[src/rtl/snake_pkg.sv]
// Shared definitions for the snake move controller: grid defaults,
// position packing, heading encodings and the controller state enum.
package snake_pkg;

  localparam int POS_W = 11;
  localparam int X_W   = 6;
  localparam int Y_W   = 5;

  localparam int DEF_MAX_LEN = 10;
  localparam int DEF_GRID_W  = 40;
  localparam int DEF_GRID_H  = 30;
  localparam int DEF_START_X = 20;
  localparam int DEF_START_Y = 15;

  localparam logic [1:0] DIR_UP    = 2'd0;
  localparam logic [1:0] DIR_RIGHT = 2'd1;
  localparam logic [1:0] DIR_DOWN  = 2'd2;
  localparam logic [1:0] DIR_LEFT  = 2'd3;

  // A body segment, packed {y, x} to match the renderer bus layout
  typedef struct packed {
    logic [Y_W-1:0] y;
    logic [X_W-1:0] x;
  } pos_t;

  typedef enum logic [2:0] {
    IDLE,
    MOVE,
    CHECK,
    EAT,
    OVER
  } state_t;

endpackage

[src/rtl/snake_step_controller_if.sv]
// Bundle of the move-request, apple handshake and body-bus signals around
// the snake step controller. The controller uses the slave view.
interface snake_step_controller_if
  import snake_pkg::*;
#(
  parameter int MAX_LEN = DEF_MAX_LEN
);

  logic                       tick;
  logic [1:0]                 direction;
  logic [X_W-1:0]             apple_x;
  logic [Y_W-1:0]             apple_y;
  logic                       apple_ack;
  logic                       apple_req;
  logic [POS_W*MAX_LEN-1:0]   snake_flat;
  logic [3:0]                 length;
  logic [7:0]                 score;
  logic                       busy;
  logic                       game_over;

  modport master (
    output tick, direction, apple_x, apple_y, apple_ack,
    input  apple_req, snake_flat, length, score, busy, game_over
  );

  modport slave (
    input  tick, direction, apple_x, apple_y, apple_ack,
    output apple_req, snake_flat, length, score, busy, game_over
  );

endinterface

[src/rtl/snake_next_head.sv]
// Next head position for a given heading, plus wall detection.
// Optional macro SNAKE_WRAP_EN: the playfield becomes a torus and no wall
// hit is ever reported.
module snake_next_head
  import snake_pkg::*;
#(
  parameter int GRID_W = DEF_GRID_W,
  parameter int GRID_H = DEF_GRID_H
) (
  input  pos_t       head,
  input  logic [1:0] dir,
  output pos_t       next_head,
  output logic       wall_hit
);

  logic [X_W-1:0] step_x;
  logic [Y_W-1:0] step_y;

  // One step in the chosen heading with unsigned wrap, then wall/wrap handling
  always_comb begin
    step_x = head.x;
    step_y = head.y;
    case (dir)
      DIR_UP:    step_y = head.y - Y_W'(1);
      DIR_RIGHT: step_x = head.x + X_W'(1);
      DIR_DOWN:  step_y = head.y + Y_W'(1);
      default:   step_x = head.x - X_W'(1);
    endcase
`ifdef SNAKE_WRAP_EN
    wall_hit    = 1'b0;
    next_head.x = step_x;
    next_head.y = step_y;
    if (step_x == X_W'(GRID_W))
      next_head.x = '0;
    else if (step_x == '1)
      next_head.x = X_W'(GRID_W - 1);
    if (step_y == Y_W'(GRID_H))
      next_head.y = '0;
    else if (step_y == '1)
      next_head.y = Y_W'(GRID_H - 1);
`else
    next_head.x = step_x;
    next_head.y = step_y;
    wall_hit    = (step_x >= X_W'(GRID_W)) || (step_y >= Y_W'(GRID_H));
`endif
  end

endmodule

[src/rtl/snake_step_controller.sv]
// Snake step controller: one move per IDLE tick, owns the body register
// file, scans for self collision one segment per cycle and runs the apple
// request/acknowledge handshake. Optional macro SNAKE_WRAP_EN (wrapping
// playfield, handled inside snake_next_head).
module snake_step_controller
  import snake_pkg::*;
#(
  parameter int MAX_LEN = DEF_MAX_LEN,
  parameter int GRID_W  = DEF_GRID_W,
  parameter int GRID_H  = DEF_GRID_H,
  parameter int START_X = DEF_START_X,
  parameter int START_Y = DEF_START_Y
) (
  input logic                     clk,
  input logic                     reset,
  snake_step_controller_if.slave  bus
);

  localparam logic [3:0] MAX_LEN_L = 4'(MAX_LEN);

  state_t     state;
  pos_t       seg [MAX_LEN];
  logic [1:0] last_dir;
  logic [3:0] idx;
  logic [3:0] length_q;
  logic [7:0] score_q;
  logic       apple_req_q;
  logic       game_over_q;

  logic       reverse;
  logic [1:0] eff_dir;
  pos_t       next_head;
  logic       wall_hit;
  logic       scan_hit;
  logic       apple_hit;

  // A 180-degree turn would run the head into its own neck, so ignore it
  always_comb begin
    reverse = (length_q > 4'd1) && ((bus.direction ^ last_dir) == 2'b10);
    eff_dir = reverse ? last_dir : bus.direction;
  end

  snake_next_head #(
    .GRID_W (GRID_W),
    .GRID_H (GRID_H)
  ) u_next_head (
    .head      (seg[0]),
    .dir       (eff_dir),
    .next_head (next_head),
    .wall_hit  (wall_hit)
  );

  // Compare the segment under the scan index against the head
  always_comb begin
    scan_hit = 1'b0;
    for (int i = 1; i < MAX_LEN; i++) begin
      if ((idx == 4'(i)) && (seg[i] == seg[0]))
        scan_hit = 1'b1;
    end
    apple_hit = (seg[0] == {bus.apple_y, bus.apple_x});
  end

  // Move sequencer: IDLE -> MOVE -> CHECK scan -> (EAT handshake) -> IDLE, or OVER
  always_ff @(posedge clk or posedge reset) begin
    if (reset) begin
      state       <= IDLE;
      seg[0]      <= {Y_W'(START_Y), X_W'(START_X)};
      for (int i = 1; i < MAX_LEN; i++)
        seg[i] <= '0;
      length_q    <= 4'd1;
      score_q     <= 8'd0;
      apple_req_q <= 1'b0;
      game_over_q <= 1'b0;
      last_dir    <= DIR_RIGHT;
      idx         <= 4'd1;
    end else begin
      case (state)
        IDLE: begin
          if (bus.tick)
            state <= MOVE;
        end
        MOVE: begin
          if (!reverse)
            last_dir <= bus.direction;
          if (wall_hit) begin
            state       <= OVER;
            game_over_q <= 1'b1;
          end else begin
            for (int i = MAX_LEN - 1; i > 0; i--)
              seg[i] <= seg[i-1];
            seg[0] <= next_head;
            idx    <= 4'd1;
            state  <= CHECK;
          end
        end
        CHECK: begin
          if (idx >= length_q) begin
            if (apple_hit) begin
              state       <= EAT;
              apple_req_q <= 1'b1;
              if (length_q < MAX_LEN_L)
                length_q <= length_q + 4'd1;
            end else begin
              state <= IDLE;
            end
          end else if (scan_hit) begin
            state       <= OVER;
            game_over_q <= 1'b1;
          end else begin
            idx <= idx + 4'd1;
          end
        end
        EAT: begin
          if (bus.apple_ack) begin
            apple_req_q <= 1'b0;
            if (score_q != 8'hFF)
              score_q <= score_q + 8'd1;
            state <= IDLE;
          end
        end
        OVER: begin
          state <= OVER;
        end
        default: state <= IDLE;
      endcase
    end
  end

  for (genvar g = 0; g < MAX_LEN; g++) begin : g_flat
    assign bus.snake_flat[POS_W*g +: POS_W] = seg[g];
  end

  assign bus.length    = length_q;
  assign bus.score     = score_q;
  assign bus.apple_req = apple_req_q;
  assign bus.game_over = game_over_q;
  assign bus.busy      = (state != IDLE);

endmodule
[src/flat_wrapper.sv]
// flat-port wrapper written by rule: the top's interface ports become plain ports
module snake_step_controller_flat import snake_pkg::*;
#(
  parameter int MAX_LEN = DEF_MAX_LEN,
  parameter int GRID_W  = DEF_GRID_W,
  parameter int GRID_H  = DEF_GRID_H,
  parameter int START_X = DEF_START_X,
  parameter int START_Y = DEF_START_Y
)
  (clk, reset, bus_tick, bus_direction, bus_apple_x, bus_apple_y, bus_apple_ack, bus_apple_req, bus_snake_flat, bus_length, bus_score, bus_busy, bus_game_over);
  snake_step_controller_if #(.MAX_LEN(MAX_LEN)) bus_i ();
  input logic clk;
  input logic reset;
  input wire logic [$bits(bus_i.tick)-1:0] bus_tick;
  input wire logic [$bits(bus_i.direction)-1:0] bus_direction;
  input wire logic [$bits(bus_i.apple_x)-1:0] bus_apple_x;
  input wire logic [$bits(bus_i.apple_y)-1:0] bus_apple_y;
  input wire logic [$bits(bus_i.apple_ack)-1:0] bus_apple_ack;
  output wire logic [$bits(bus_i.apple_req)-1:0] bus_apple_req;
  output wire logic [$bits(bus_i.snake_flat)-1:0] bus_snake_flat;
  output wire logic [$bits(bus_i.length)-1:0] bus_length;
  output wire logic [$bits(bus_i.score)-1:0] bus_score;
  output wire logic [$bits(bus_i.busy)-1:0] bus_busy;
  output wire logic [$bits(bus_i.game_over)-1:0] bus_game_over;
  assign bus_i.tick = bus_tick;
  assign bus_i.direction = bus_direction;
  assign bus_i.apple_x = bus_apple_x;
  assign bus_i.apple_y = bus_apple_y;
  assign bus_i.apple_ack = bus_apple_ack;
  assign bus_apple_req = bus_i.apple_req;
  assign bus_snake_flat = bus_i.snake_flat;
  assign bus_length = bus_i.length;
  assign bus_score = bus_i.score;
  assign bus_busy = bus_i.busy;
  assign bus_game_over = bus_i.game_over;
  snake_step_controller #(.MAX_LEN(MAX_LEN), .GRID_W(GRID_W), .GRID_H(GRID_H), .START_X(START_X), .START_Y(START_Y)) u_core (.clk(clk), .reset(reset), .bus(bus_i));
endmodule
[config.mk]
export PLATFORM = asap7
export DESIGN_NAME = snake_step_controller_flat
export DESIGN_NICKNAME = d
export VERILOG_FILES = /design/src/rtl/snake_pkg.sv /design/src/rtl/snake_step_controller_if.sv /design/src/rtl/snake_next_head.sv /design/src/rtl/snake_step_controller.sv /design/src/flat_wrapper.sv
export SDC_FILE = /design/constraint.sdc
export NUM_CORES = 1
export LEC_CHECK = 0
export BUFFER_PORTS_ARGS = -buffer_cell BUFx2_ASAP7_75t_R
export CAP_MARGIN = 40
export CORE_AREA = 1.2 1.2 15.1 15.3
export CORNER = BC
export DETAILED_ROUTE_END_ITERATION = 7
export DIE_AREA = 0 0 16.3 16.5
export GPL_TIMING_DRIVEN = 0
export PLACE_DENSITY = 0.87
export SYNTH_ARGS = -nofsm -noshare
export SYNTH_HDL_FRONTEND = slang
export SYNTH_SLANG_ARGS = --single-unit
[constraint.sdc]
# times in ps, capacitances in fF
create_clock -name clk -period 990 [get_ports clk]
set_clock_uncertainty 20 [all_clocks]
set_input_delay 49.5 -clock clk [delete_from_list [all_inputs] [get_ports clk]]
set_output_delay 49.5 -clock clk [all_outputs]
set_load 2 [all_outputs]
==> results.md, run 1 <==
* Status: finished with violations
* Violated checks: hold timing
* Async S/R FF share, synth at 100%
* Clock H-tree levels at 4
* Placer Congestion at approximately 0.6
* Initial Utilization at 62.3%
* Max-Cap Viols at 0
* Top Usage Layer GRT: M2
* Critical path class: flop to flop
* Power Total at 1570 µW
* CTS Sinks at ~130
* Clk slew on worst S/H paths at between 10 and 15 ps
* CTS tree: built
* CP endpoint kind: flop
* P&R area growth vs syn at 21.7%
* Max incr delay on CP at about 56 ps
* Starting DRT DRC Count at 183
* # port buffers at 141
* CP cell instances: AND3x4 > OAI21x1 > NAND2x1 > AND2x2 > INVx1 > FAx1 > FAx1 > XNOR2x2 > INVx1 > AND3x1 > OA31x2 > AND2x2 > AO21x1 > BUFx3 > BUFx3 > OR3x1 > OA21x2
* # rows at 51
* Hold Buf Count CTS at 3
* Synthesized flop and latch total at roughly 130
* FMAX at about 2.1 GHz
* ANT nets after route at 0
* Final Util at 75.8%
* # nets final at 1149
* All-layer global routing usage at 13.7%
* CP max-delay cell: DFFASRHQNx1
* Arr. time, crit path at 500 ps
* Yosys top cell area share at between 40% and 50%
* Root Driver: BUFx4
* Post-synthesis sequential area ratio at 42.5%
* Latest clock arrival within the worst-skew pair at 68 ps
* M2 GRT Util at 30.7%
* Slew headroom at 73.9%
* CTS buffer count at 17
* Post-synth top flop: DFFASRHQNx1
* Num ports at 142
* Cell Pwr Density at 10900 mW/mm²
* Worst-Margin Slew at 83.6 ps
* Post-DP HPWL at 2270 µm
* Most frequent cell after synthesis: INVx1
* Mapped Cells at 829
* Top cells by area, synth: DFFASRHQNx1 43%, XNOR2x2 14%, OA21x2 10%
* Final setup fails at 0
* Commonest cells post-synth: 143 x INVx1, 133 x DFFASRHQNx1, 118 x OA21x2
* DRC at 0
* Leakage at 0.0861 µW
* Startpoint types: flop
* Proportion of layout cells with a drive suffix above 1 at between 40 and 50%
* M4 Usage GRT at under 10%
* Global-route wire length before repair at between 4000 and 5000 µm
* YS warnings at 1
* Final Max Slew Viols at 0
* Die Ht at 16.5 µm
* Vias in the first global route at ~8200
* Core region area at roughly 190 µm²
* Number of distinct library cells after synthesis at 38
* Tmin final at approximately 470 ps
* Global Route M3 Usage at between 20% and 30%
* CTS Buffer Depth at 2
* Hold WS at -0.0824 ps
* Unrepaired setup endpoints after global routing: false
* Setup Fix Bufs, Post-CTS at 0
* Die Wd at 16.3 µm
* Peak supply drop at ~3000 µV
* Grt total ovfl at 0
* Sum of negative setup slack at 0 ps
* Post-DR vias/cell at roughly 7.4
* Ant. Diodes at 0
* Die ar. at 269 µm²
* Post-Layout Cell Count at 1244
* Hold Path Class: input port to flop
* Routed wire length at 3030 µm
* Largest fanout on the critical path at 10
* CTS resizes at 0
* WP data required at 1016 ps
* Total via count after detailed routing at 9241
* Area leader, netlist: DFFASRHQNx1
* Final hold vios at 1
* Cell Area, Synth at ~120 µm²
* DRT Pass-1 Iters at 4
* Inst Count DP at 1207
* Synth Area per Inst at 0.143 µm²
* Tcrit/Tclk final at 47.9%
* Avg WL per Cell at 2.44 µm
* Largest net degree at the start of global routing at 40
[sequential cells by signal (all words and copies together) (netlist names)]
| register | cells |
|---|---|
| u_core.bus.snake_flat | 110 |
| u_core.state | 3 |
| u_core.bus.length | 4 |
| u_core.bus.game_over | 1 |
| u_core.last_dir | 2 |
| u_core.bus.score | 8 |
| u_core.idx | 4 |
| u_core.bus.apple_req | 1 |
[worst max-delay path, delay by kind of cell (launching register included)]
| family | cells | cell delay, ps |
|---|---|---|
| flip-flops | 1 | 56 |
| AO/OA/AOI/OAI | 4 | 95 |
| XOR/XNOR | 1 | 30 |
| adder cells (fa/ha/maj) | 2 | 50 |
| AND/OR/NAND/NOR | 6 | 120 |
| buffers and inverters | 4 | 71 |
[final timing paths]
path,slack [ps],cells after the start,from,end
max,516,17,u_core.bus.length[2]$_DFFE_PP0P_,u_core.bus.snake_flat[17]$_DFFE_PP0P_
min,-0.08,4,bus_direction[1],u_core.last_dir[1]$_DFFE_PP0P_
max reg2reg,516,17,u_core.bus.length[2]$_DFFE_PP0P_,u_core.bus.snake_flat[17]$_DFFE_PP0P_
min reg2reg,25,1,u_core.bus.length[3]$_DFFE_PP0P_,u_core.bus.length[3]$_DFFE_PP0P_
max in group asynchronous,813,8,reset,u_core.bus.snake_flat[18]$_DFFE_PP0P_
min in group asynchronous,10,5,reset,u_core.bus.snake_flat[106]$_DFFE_PP0P_
[layout by cell type (no fill, tap or decap), types with 4 or more instances in the layout]
| cell | Yosys | routed |
|---|---|---|
| OR4x1 | 4 | 4 |
| XNOR2x1 | 4 | 4 |
| AND5x1 | 6 | 6 |
| OAI21x1 | 8 | 8 |
| TIEHIx1 | 1 | 133 |
| INVx1 | 143 | 142 |
| OA211x2 | 9 | 9 |
| NAND2x1 | 9 | 9 |
| BUFx2 | 38 | 184 |
| INVx3 | 0 | 4 |
| AO32x1 | 4 | 4 |
| AOI22x1 | 5 | 5 |
| AND4x1 | 36 | 36 |
| OR3x1 | 115 | 115 |
| DFFASRHQNx1 | 133 | 133 |
| XOR2x2 | 11 | 11 |
| BUFx10 | 0 | 16 |
| NOR2x1 | 4 | 4 |
| BUFx3 | 11 | 11 |
| OA21x2 | 118 | 118 |
| AND2x2 | 13 | 13 |
| AND3x1 | 14 | 14 |
| INVx4 | 0 | 5 |
| AO21x1 | 7 | 7 |
| XNOR2x2 | 105 | 105 |
[power by group]
group	switching [µW]	leakage [µW]	internal (µW)
sequential	69.8	0.0164	331
combinational	459	0.0647	491
clock	88.5	0.00490	135
[layer usage]
metal,wire (µm),share of wire (%)
M2,929,31
M3,1530,50
M4,481,16
M5,94,3.1
M6,0,0
M7,0,0
[stage by stage]
step	area (µm²)	setup slack, ps	hold slack (ps)
final	144	516	-0.0824
after global routing	144	510	1.17
after CTS	144	531	3.77
after detailed placement	139	530	23.8
after global placement	138	469	23.8
after floorplan	124	565	21.8
[cell type report]
type,count,area [µm²]
buffer,52,4.17
clock buffer,23,4.59
clock inverter,9,0.758
fill,885,46.1
inverter,144,6.34
multi-input combinational,499,57.6
sequential,133,50.4
tap,102,2.97
tie,133,5.82
timing repair buffer,149,11.6
[kinds of logic (layout without fill, tap and decap cells)]
kind of cell    count (synthesis)  after routing  synth area share, %
buf+inv                       196            377                 8.84
flops                         133            133                 42.5
xor+xnor                      120            120                 16.3
simple gates                  212            212                 16.7
fa+ha+maj                       5              5                0.738
other cells                     1            133               0.0369
compound gates                162            162                 14.9
(Power assumes the default switching activity.)
==> run 2, diff against run 1 <==
Settings changed: ABC_AREA from default to 1, CORE_AREA 1.2 1.2 15.1 15.3 to 1.2 1.2 17.2 17.4, DIE_AREA 0 0 16.3 16.5 to 0 0 18.4 18.6, PLACE_DENSITY 0.87 to 0.78.
Clock period 990 ps to 420 ps, I/O delays scaled along.
==> run 2 against run 1 <==
- the flow now finishes without violations
- combinational power rose to 2.5 times the previous value
- non-clock buffer count up 17
- worst hold slack improved by 3.0 ps
- total power rose by 140%
- highest routed layer unchanged
==> results.md, run 2 <==
* Status: completed
* Tmin final at 403 ps
* # nets final at 1234
* YS warnings at 1
* CP endpoint kind: flop
* Total via count after detailed routing at 8955
* Commonest non-fill, non-tap cell in the layout: BUFx2
* Die ar. at about 340 µm²
* M4 Wirelength at 318 µm
* Clock H-tree levels at 4
* Async S/R FF share, synth at 100%
* Area leader, netlist: DFFASRHQNx1
* Sum of negative setup slack at 0 ps
* Reg2Reg Launch Point: u_core.bus.length[3]$_DFFE_PP0P_
* CP startpoint: u_core.bus.length[3]$_DFFE_PP0P_
* Post-synth top flop: DFFASRHQNx1
* Clk slew on worst S/H paths at 13 ps
* DRT Pass-1 Iters at 4
* Leakage at 0.0937 µW
* FMAX at 2.48 GHz
* Tcrit/Tclk final at 95.9%
* Die Wd at 18.4 µm
* Hold EP: u_core.bus.apple_req$_DFFE_PP0P_
* Root Driver: BUFx4
* Proportion of layout cells with a drive suffix above 1 at 39.8%
* # port buffers at roughly 140
* Switch Pwr at 1710 µW
* Post-DR vias/cell at 6.66
* CP cell instances: INVx2 > NOR2x2 > OAI21x1 > NAND2x2 > NAND2x2 > FAx1 > BUFx3 > AND4x1 > AND3x1 > AO21x1 > XOR2x2 > NAND3x2 > NAND3x2 > BUFx12f > BUFx12f > NAND2x2 > OAI21x1
* Grt total ovfl at 0
* Commonest cells post-synth: 159 x INVx1, 133 x DFFASRHQNx1, 126 x OAI21x1
* Avg WL per Cell at 2.26 µm
* Max incr delay on CP at 54 ps
* Sequential power share at 22.7%
* Start point of the worst hold path: bus_apple_x[2]
* DRC at 0
* Switching Share at between 40 and 50%
* FF-to-FF path depth at 17
* Hold Path Class: input port to flop
* CTS Sinks at 133
* Mapped Cells at 892
* Reg2Reg Setup Slack at approximately 17 ps
* WHS Path Cells at 6
* M2 Wirelength at 1070 µm
* Critical path class: flop to flop
* Worst-Margin Slew at 93.0 ps
* Most frequent cell after synthesis: INVx1
* Peak supply drop at 6910 µV
* Power Total at 3750 µW
* Cell Area, Synth at about 130 µm²
* CTS tree: built
* Routed wire length at between 3000 and 4000 µm
* Final setup fails at 0
* # rows at 59
* CP max-delay cell: DFFASRHQNx1
* Final hold vios at 0
* Largest net degree at the start of global routing at 56
* Ant. Diodes at 0
* Final Util at 63.4%
* Unrepaired setup endpoints after global routing: false
* M3 WL at 1560 µm
* Vias in the first global route at 8334
* Slew headroom at 70.9%
* CTS Buffer Depth at 2
* Post-synthesis sequential area ratio at 37.9%
* Final Max Slew Viols at 0
* Most frequent CP cell: NAND2x2
* CTS buffer count at 17
* Startpoint types: flop
* Yosys top cell area share at 37.9%
* Placer Congestion at 0.569
* Clock share of power at 13.5%
* Post-Layout Cell Count at 1345
* Largest fanout on the critical path at 10
* WP data required at 446 ps
* Global-route wire length before repair at around 4600 µm
* Cell Pwr Density at 23300 mW/mm²
* Arr. time, crit path at around 430 ps
* Most frequent cells in the layout: 186 x BUFx2, 157 x INVx1, 133 x DFFASRHQNx1, 133 x TIEHIx1, 126 x OAI21x1
* RR Endpoint: u_core.bus.snake_flat[73]$_DFFE_PP0P_
* P&R area growth vs syn at 20.8%
* Synth Area per Inst at 0.149 µm²
* Starting DRT DRC Count at 175
* Pint at 2040 µW
* Top cells by area, synth: DFFASRHQNx1 38%, OAI21x1 11%, NAND2x2 10%
* Initial Utilization at 52.5%
* Latest clock arrival within the worst-skew pair at 63 ps
* Post-DP HPWL at 2350 µm
* Core region area at 254 µm²
* All-layer global routing usage at 10.9%
* Max-Cap Viols at 0
* Num ports at 142
* Max FFs per register at 110
* Inst Count DP at 1285
* ANT nets after route at 0
* Die Ht at 18.6 µm
* Comb power frac at between 60 and 70%
* Number of distinct library cells after synthesis at 34
* Synthesized flop and latch total at 133
## run 2: cell types whose count changed after synthesis, moves of 11 or more
cell,delta
NOR2x1,+36
OAI21x1,+118
OA21x2,-116
XNOR2x2,-31
AND4x1,-16
XOR2x2,+44
OR3x1,-115
NAND2x1,+39
BUFx2,-16
AOI21x1,+11
INVx1,+16
NAND2x2,+92
## run 2: power by group through the flow
stage	clock network [µW]	logic [µW]	registers (µW)
after floorplan	0	1990	829
final	507	2390	851
after global routing	524	2480	862
after detailed placement	0	2370	859
after CTS	507	2390	850
after global placement	0	2350	861
## run 2: worst max-delay path by stage
| stage | to | slack, ps |
|---|---|---|
| after floorplan | u_core.bus.length[0]$_DFFE_PP1P_ | 24 |
| after global placement | u_core.bus.length[0]$_DFFE_PP1P_ | -89 |
| after detailed placement | u_core.bus.snake_flat[16]$_DFFE_PP0P_ | 15 |
| after CTS | u_core.bus.snake_flat[87]$_DFFE_PP0P_ | 8 |
| after global routing | u_core.bus.snake_flat[52]$_DFFE_PP0P_ | 1 |
| final | u_core.bus.snake_flat[73]$_DFFE_PP0P_ | 17 |
## run 2: through the flow
| step | cell area, µm² | worst slack, ps | hold slack, ps |
|---|---|---|---|
| after floorplan | 139 | 23.8 | 6.58 |
| after global placement | 153 | -89.1 | 19.1 |
| after detailed placement | 153 | 14.6 | 16.7 |
| after CTS | 160 | 7.72 | 0.769 |
| after global routing | 161 | 1.13 | 2.18 |
| final | 161 | 17.3 | 2.96 |
## run 2: cells by family (layout without fill, tap and decap cells)
| group | Yosys count | after routing | share of synthesized area [%] |
|---|---|---|---|
| other | 1 | 133 | 0.0329 |
| AOI/OAI and AO/OA | 162 | 162 | 13.9 |
| xor gates and xnor gates | 131 | 131 | 15.8 |
| and+or+nand+nor | 254 | 254 | 22.3 |
| DFF | 133 | 133 | 37.9 |
| adders and majority gates | 3 | 3 | 0.460 |
| buffers and inverters | 208 | 411 | 9.63 |
## run 2: repair_timing
action | in CTS | in global routing
setup buffers | 0 | 5
setup endpoints to repair | 0 | 101
endpoints found under the hold margin | 148 | 1
hold buffers | 22 | 1
resized for setup | 0 | 2
## run 2: final cells by class
cell class	instances	area (µm²)
plain buffers	47	5.74
clock buffers	20	4.01
clock inverters	12	1.31
fillers	1275	93.0
inverters	161	7.12
multi-input cells	550	69.9
flip-flops and latches	133	50.4
well taps	118	3.44
tie cells	133	5.82
repair buffers	171	13.0
## run 2: critical path, delay by kind of cell, from the launching register on
kind	cells	cell delay (ps)
AOI/OAI and AO/OA	3	32
xor gates and xnor gates	1	29
adders and majority gates	1	18
buffers and inverters	4	81
DFF	1	54
and+or+nand+nor	8	132
## run 2: layer usage
metal	track usage (%)	share of wire [%]	vias to the layer above
M1	-	-	3263
M2	24.8	35	5018
M3	22.7	51	574
M4	2.45	10	100
M5	2.98	3.3	0
M6	0	0	0
M7	0	0	-
==> run 3, diff against run 2 <==
Settings changed: BUFFER_PORTS_ARGS -buffer_cell BUFx2_ASAP7_75t_R to -buffer_cell BUFx4_ASAP7_75t_R, REMOVE_ABC_BUFFERS from default to 1.
==> run 3 against run 2 <==
- flip-flop and latch count is the same
- total power grew 2.5%
- fmax fell by 2.4%
- clock power down 3%
- sequential power up 9.3%
- worst hold slack gained 0.47 ps
- count of clock-buffer cells in the layout shrank 2
- via count is 3.7% lower
- wire length fell by 13%
- non-clock buffer count shrank 14
- critical path depth decreased by 2
- critical endpoint is now u_core.bus.snake_flat[14]$_DFFE_PP0P_
==> results.md, run 3 (synthesis results as in run 2) <==
* Avg WL per Cell at between 1.5 and 2 µm
* CTS tree: built
* Routed wire length at 2660 µm
* Post-DR vias/cell at 6.48
* Sequential power share at between 20% and 30%
* Largest net degree at the start of global routing at 54
* Multi-input gate area in the final layout at roughly 70 µm²
* Post-Layout Cell Count at 1331
* Comb power frac at 63.0%
* Global-route wire length before repair at 4090 µm
* Largest fanout on the critical path at 37
* Top Usage Layer GRT: M2
* DRT Pass-1 Iters at 4
* Die ar. at between 300 and 400 µm²
* Latest clock arrival within the worst-skew pair at 63 ps
* CTS Buffer Depth at 2
* Tmin final at around 410 ps
* Post-DP HPWL at 2010 µm
* Critical path class: flop to flop
* Slew headroom at between 40% and 50%
* Register area at 50.4 µm²
* Status: completed
* Most frequent cells in the layout: 158 x INVx1, 142 x BUFx4, 133 x DFFASRHQNx1, 133 x TIEHIx1, 126 x OAI21x1
* Final setup fails at 0
* M2 GRT Util at 21.0%
* M4 Usage GRT at 3.43%
* Num ports at 142
* Grt total ovfl at 0
* Switching Share at 43.6%
* Commonest non-fill, non-tap cell in the layout: INVx1
* # port buffers at 141
* Proportion of layout cells with a drive suffix above 1 at about two fifths
* Max FFs per register at 110
* Hold Path Class: input port to flop
* Startpoint types: flop
* Design area at 165 µm²
* Vias in the first global route at 7890
* FMAX at 2.42 GHz
* Inst Count DP at between 1000 and 1500
* CTS buffer count at 17
* WP data required at roughly 450 ps
* Clock H-tree levels at 4
* Cell Pwr Density at 23200 mW/mm²
* Placer Congestion at 0.554
* CTS Sinks at between 100 and 150
* All-layer global routing usage at 9.38%
* Die Wd at 18.4 µm
* Final hold vios at 0
* P&R area growth vs syn at 24.2%
* Max-Cap Viols at 0
* Tcrit/Tclk final at between 90% and 100%
* Clock share of power at 12.8%
* Final Max Slew Viols at 0
* Die Ht at roughly 19 µm
* Global Route M3 Usage at 18.5%
* Root Driver: BUFx4
* Core region area at between 200 and 300 µm²
* ANT nets after route at 0
* # nets final at approximately 1200
* CP endpoint kind: flop
* Peak supply drop at 8110 µV
* Leakage at 0.0997 µW
* Clk slew on worst S/H paths at around 13 ps
* Switch Pwr at roughly 1700 µW
* Starting DRT DRC Count at 183
* # rows at just under 60
* DP Worst Slack at -83.2 ps
* Final worst slack at 7.59 ps
* Fill cell count at 1240
* Worst-Margin Slew at 162 ps
* DRC at 0
* Arr. time, crit path at 445 ps
* Pint at roughly 2200 µW
* Post-DP Area at 155 µm²
* Total via count after detailed routing at between 8000 and 9000
* Hold WS at ~3.4 ps
* Initial Utilization at between 50% and 60%
* Ant. Diodes at 0
-- run 3: area by class of cell --
type | instances | area share (%)
Clock buffer | 18 | 2.14
Multi-Input combinational cell | 550 | 42.3
Sequential cell | 133 | 30.5
Timing Repair Buffer | 204 | 13.8
Clock inverter | 14 | 1.35
Tap cell | 118 | 2.08
Tie cell | 133 | 3.52
Inverter | 161 | 4.29
-- run 3: worst paths after layout --
check	start	slack, ps	depth (start not counted)	to
max	u_core.bus.length[1]$_DFFE_PP0P_	8	15	u_core.bus.snake_flat[14]$_DFFE_PP0P_
min	bus_direction[1]	3	6	u_core.last_dir[1]$_DFFE_PP0P_
max reg2reg	u_core.bus.length[1]$_DFFE_PP0P_	8	15	u_core.bus.snake_flat[14]$_DFFE_PP0P_
min reg2reg	u_core.bus.snake_flat[44]$_DFFE_PP0P_	18	1	u_core.bus.snake_flat[55]$_DFFE_PP0P_
max in group asynchronous	reset	310	7	u_core.bus.snake_flat[51]$_DFFE_PP0P_
min in group asynchronous	reset	10	7	u_core.last_dir[1]$_DFFE_PP0P_
-- run 3: worst max-delay path, cell delays in order (launching register included) --
cell         delay (ps)
DFFASRHQNx1          55
NAND2x2              19
NOR2x2               14
OAI21x1              17
NAND2x2              12
NAND2x2              14
FAx1                 26
FAx1                 46
AO21x1               23
AND2x2               19
NAND3x2              17
NAND3x2              14
BUFx16f              24
BUFx16f              31
NAND2x2              13
OAI21x1               8
-- run 3: repair_timing --
item | in CTS | in global routing
setup buffers | 11 | 18
resized for setup | 5 | 4
pin swaps | 9 | 7
endpoints found under the setup margin | 102 | 55
hold buffers | 20 | 0
endpoints found under the hold margin | 49 | 0
gates cloned | 0 | 3
-- run 3: routing by layer --
layer	vias up	wire [µm]
M7	-	0
M6	0	0
M5	0	123
M4	112	244
M3	428	1310
M2	4846	974
M1	3234	-
-- run 3: power groups by stage --
stage	clock [µW]	sequential, µW	combinational (µW)
after detailed placement	0	968	2310
after CTS	495	938	2360
final	494	930	2420
after global placement	0	1000	2250
after global routing	513	945	2510
after floorplan	0	926	1810
-- run 3: per-stage QoR --
step                util [%]  TNS [ps]  power, µW
global route            65.2     -20.6       3970
floorplan                  -    -40192       2740
detailed placement      61.1     -3724       3280
finish                  65.2         0       3840
global placement        59.5    -49510       3250
CTS                     64.4         0       3800
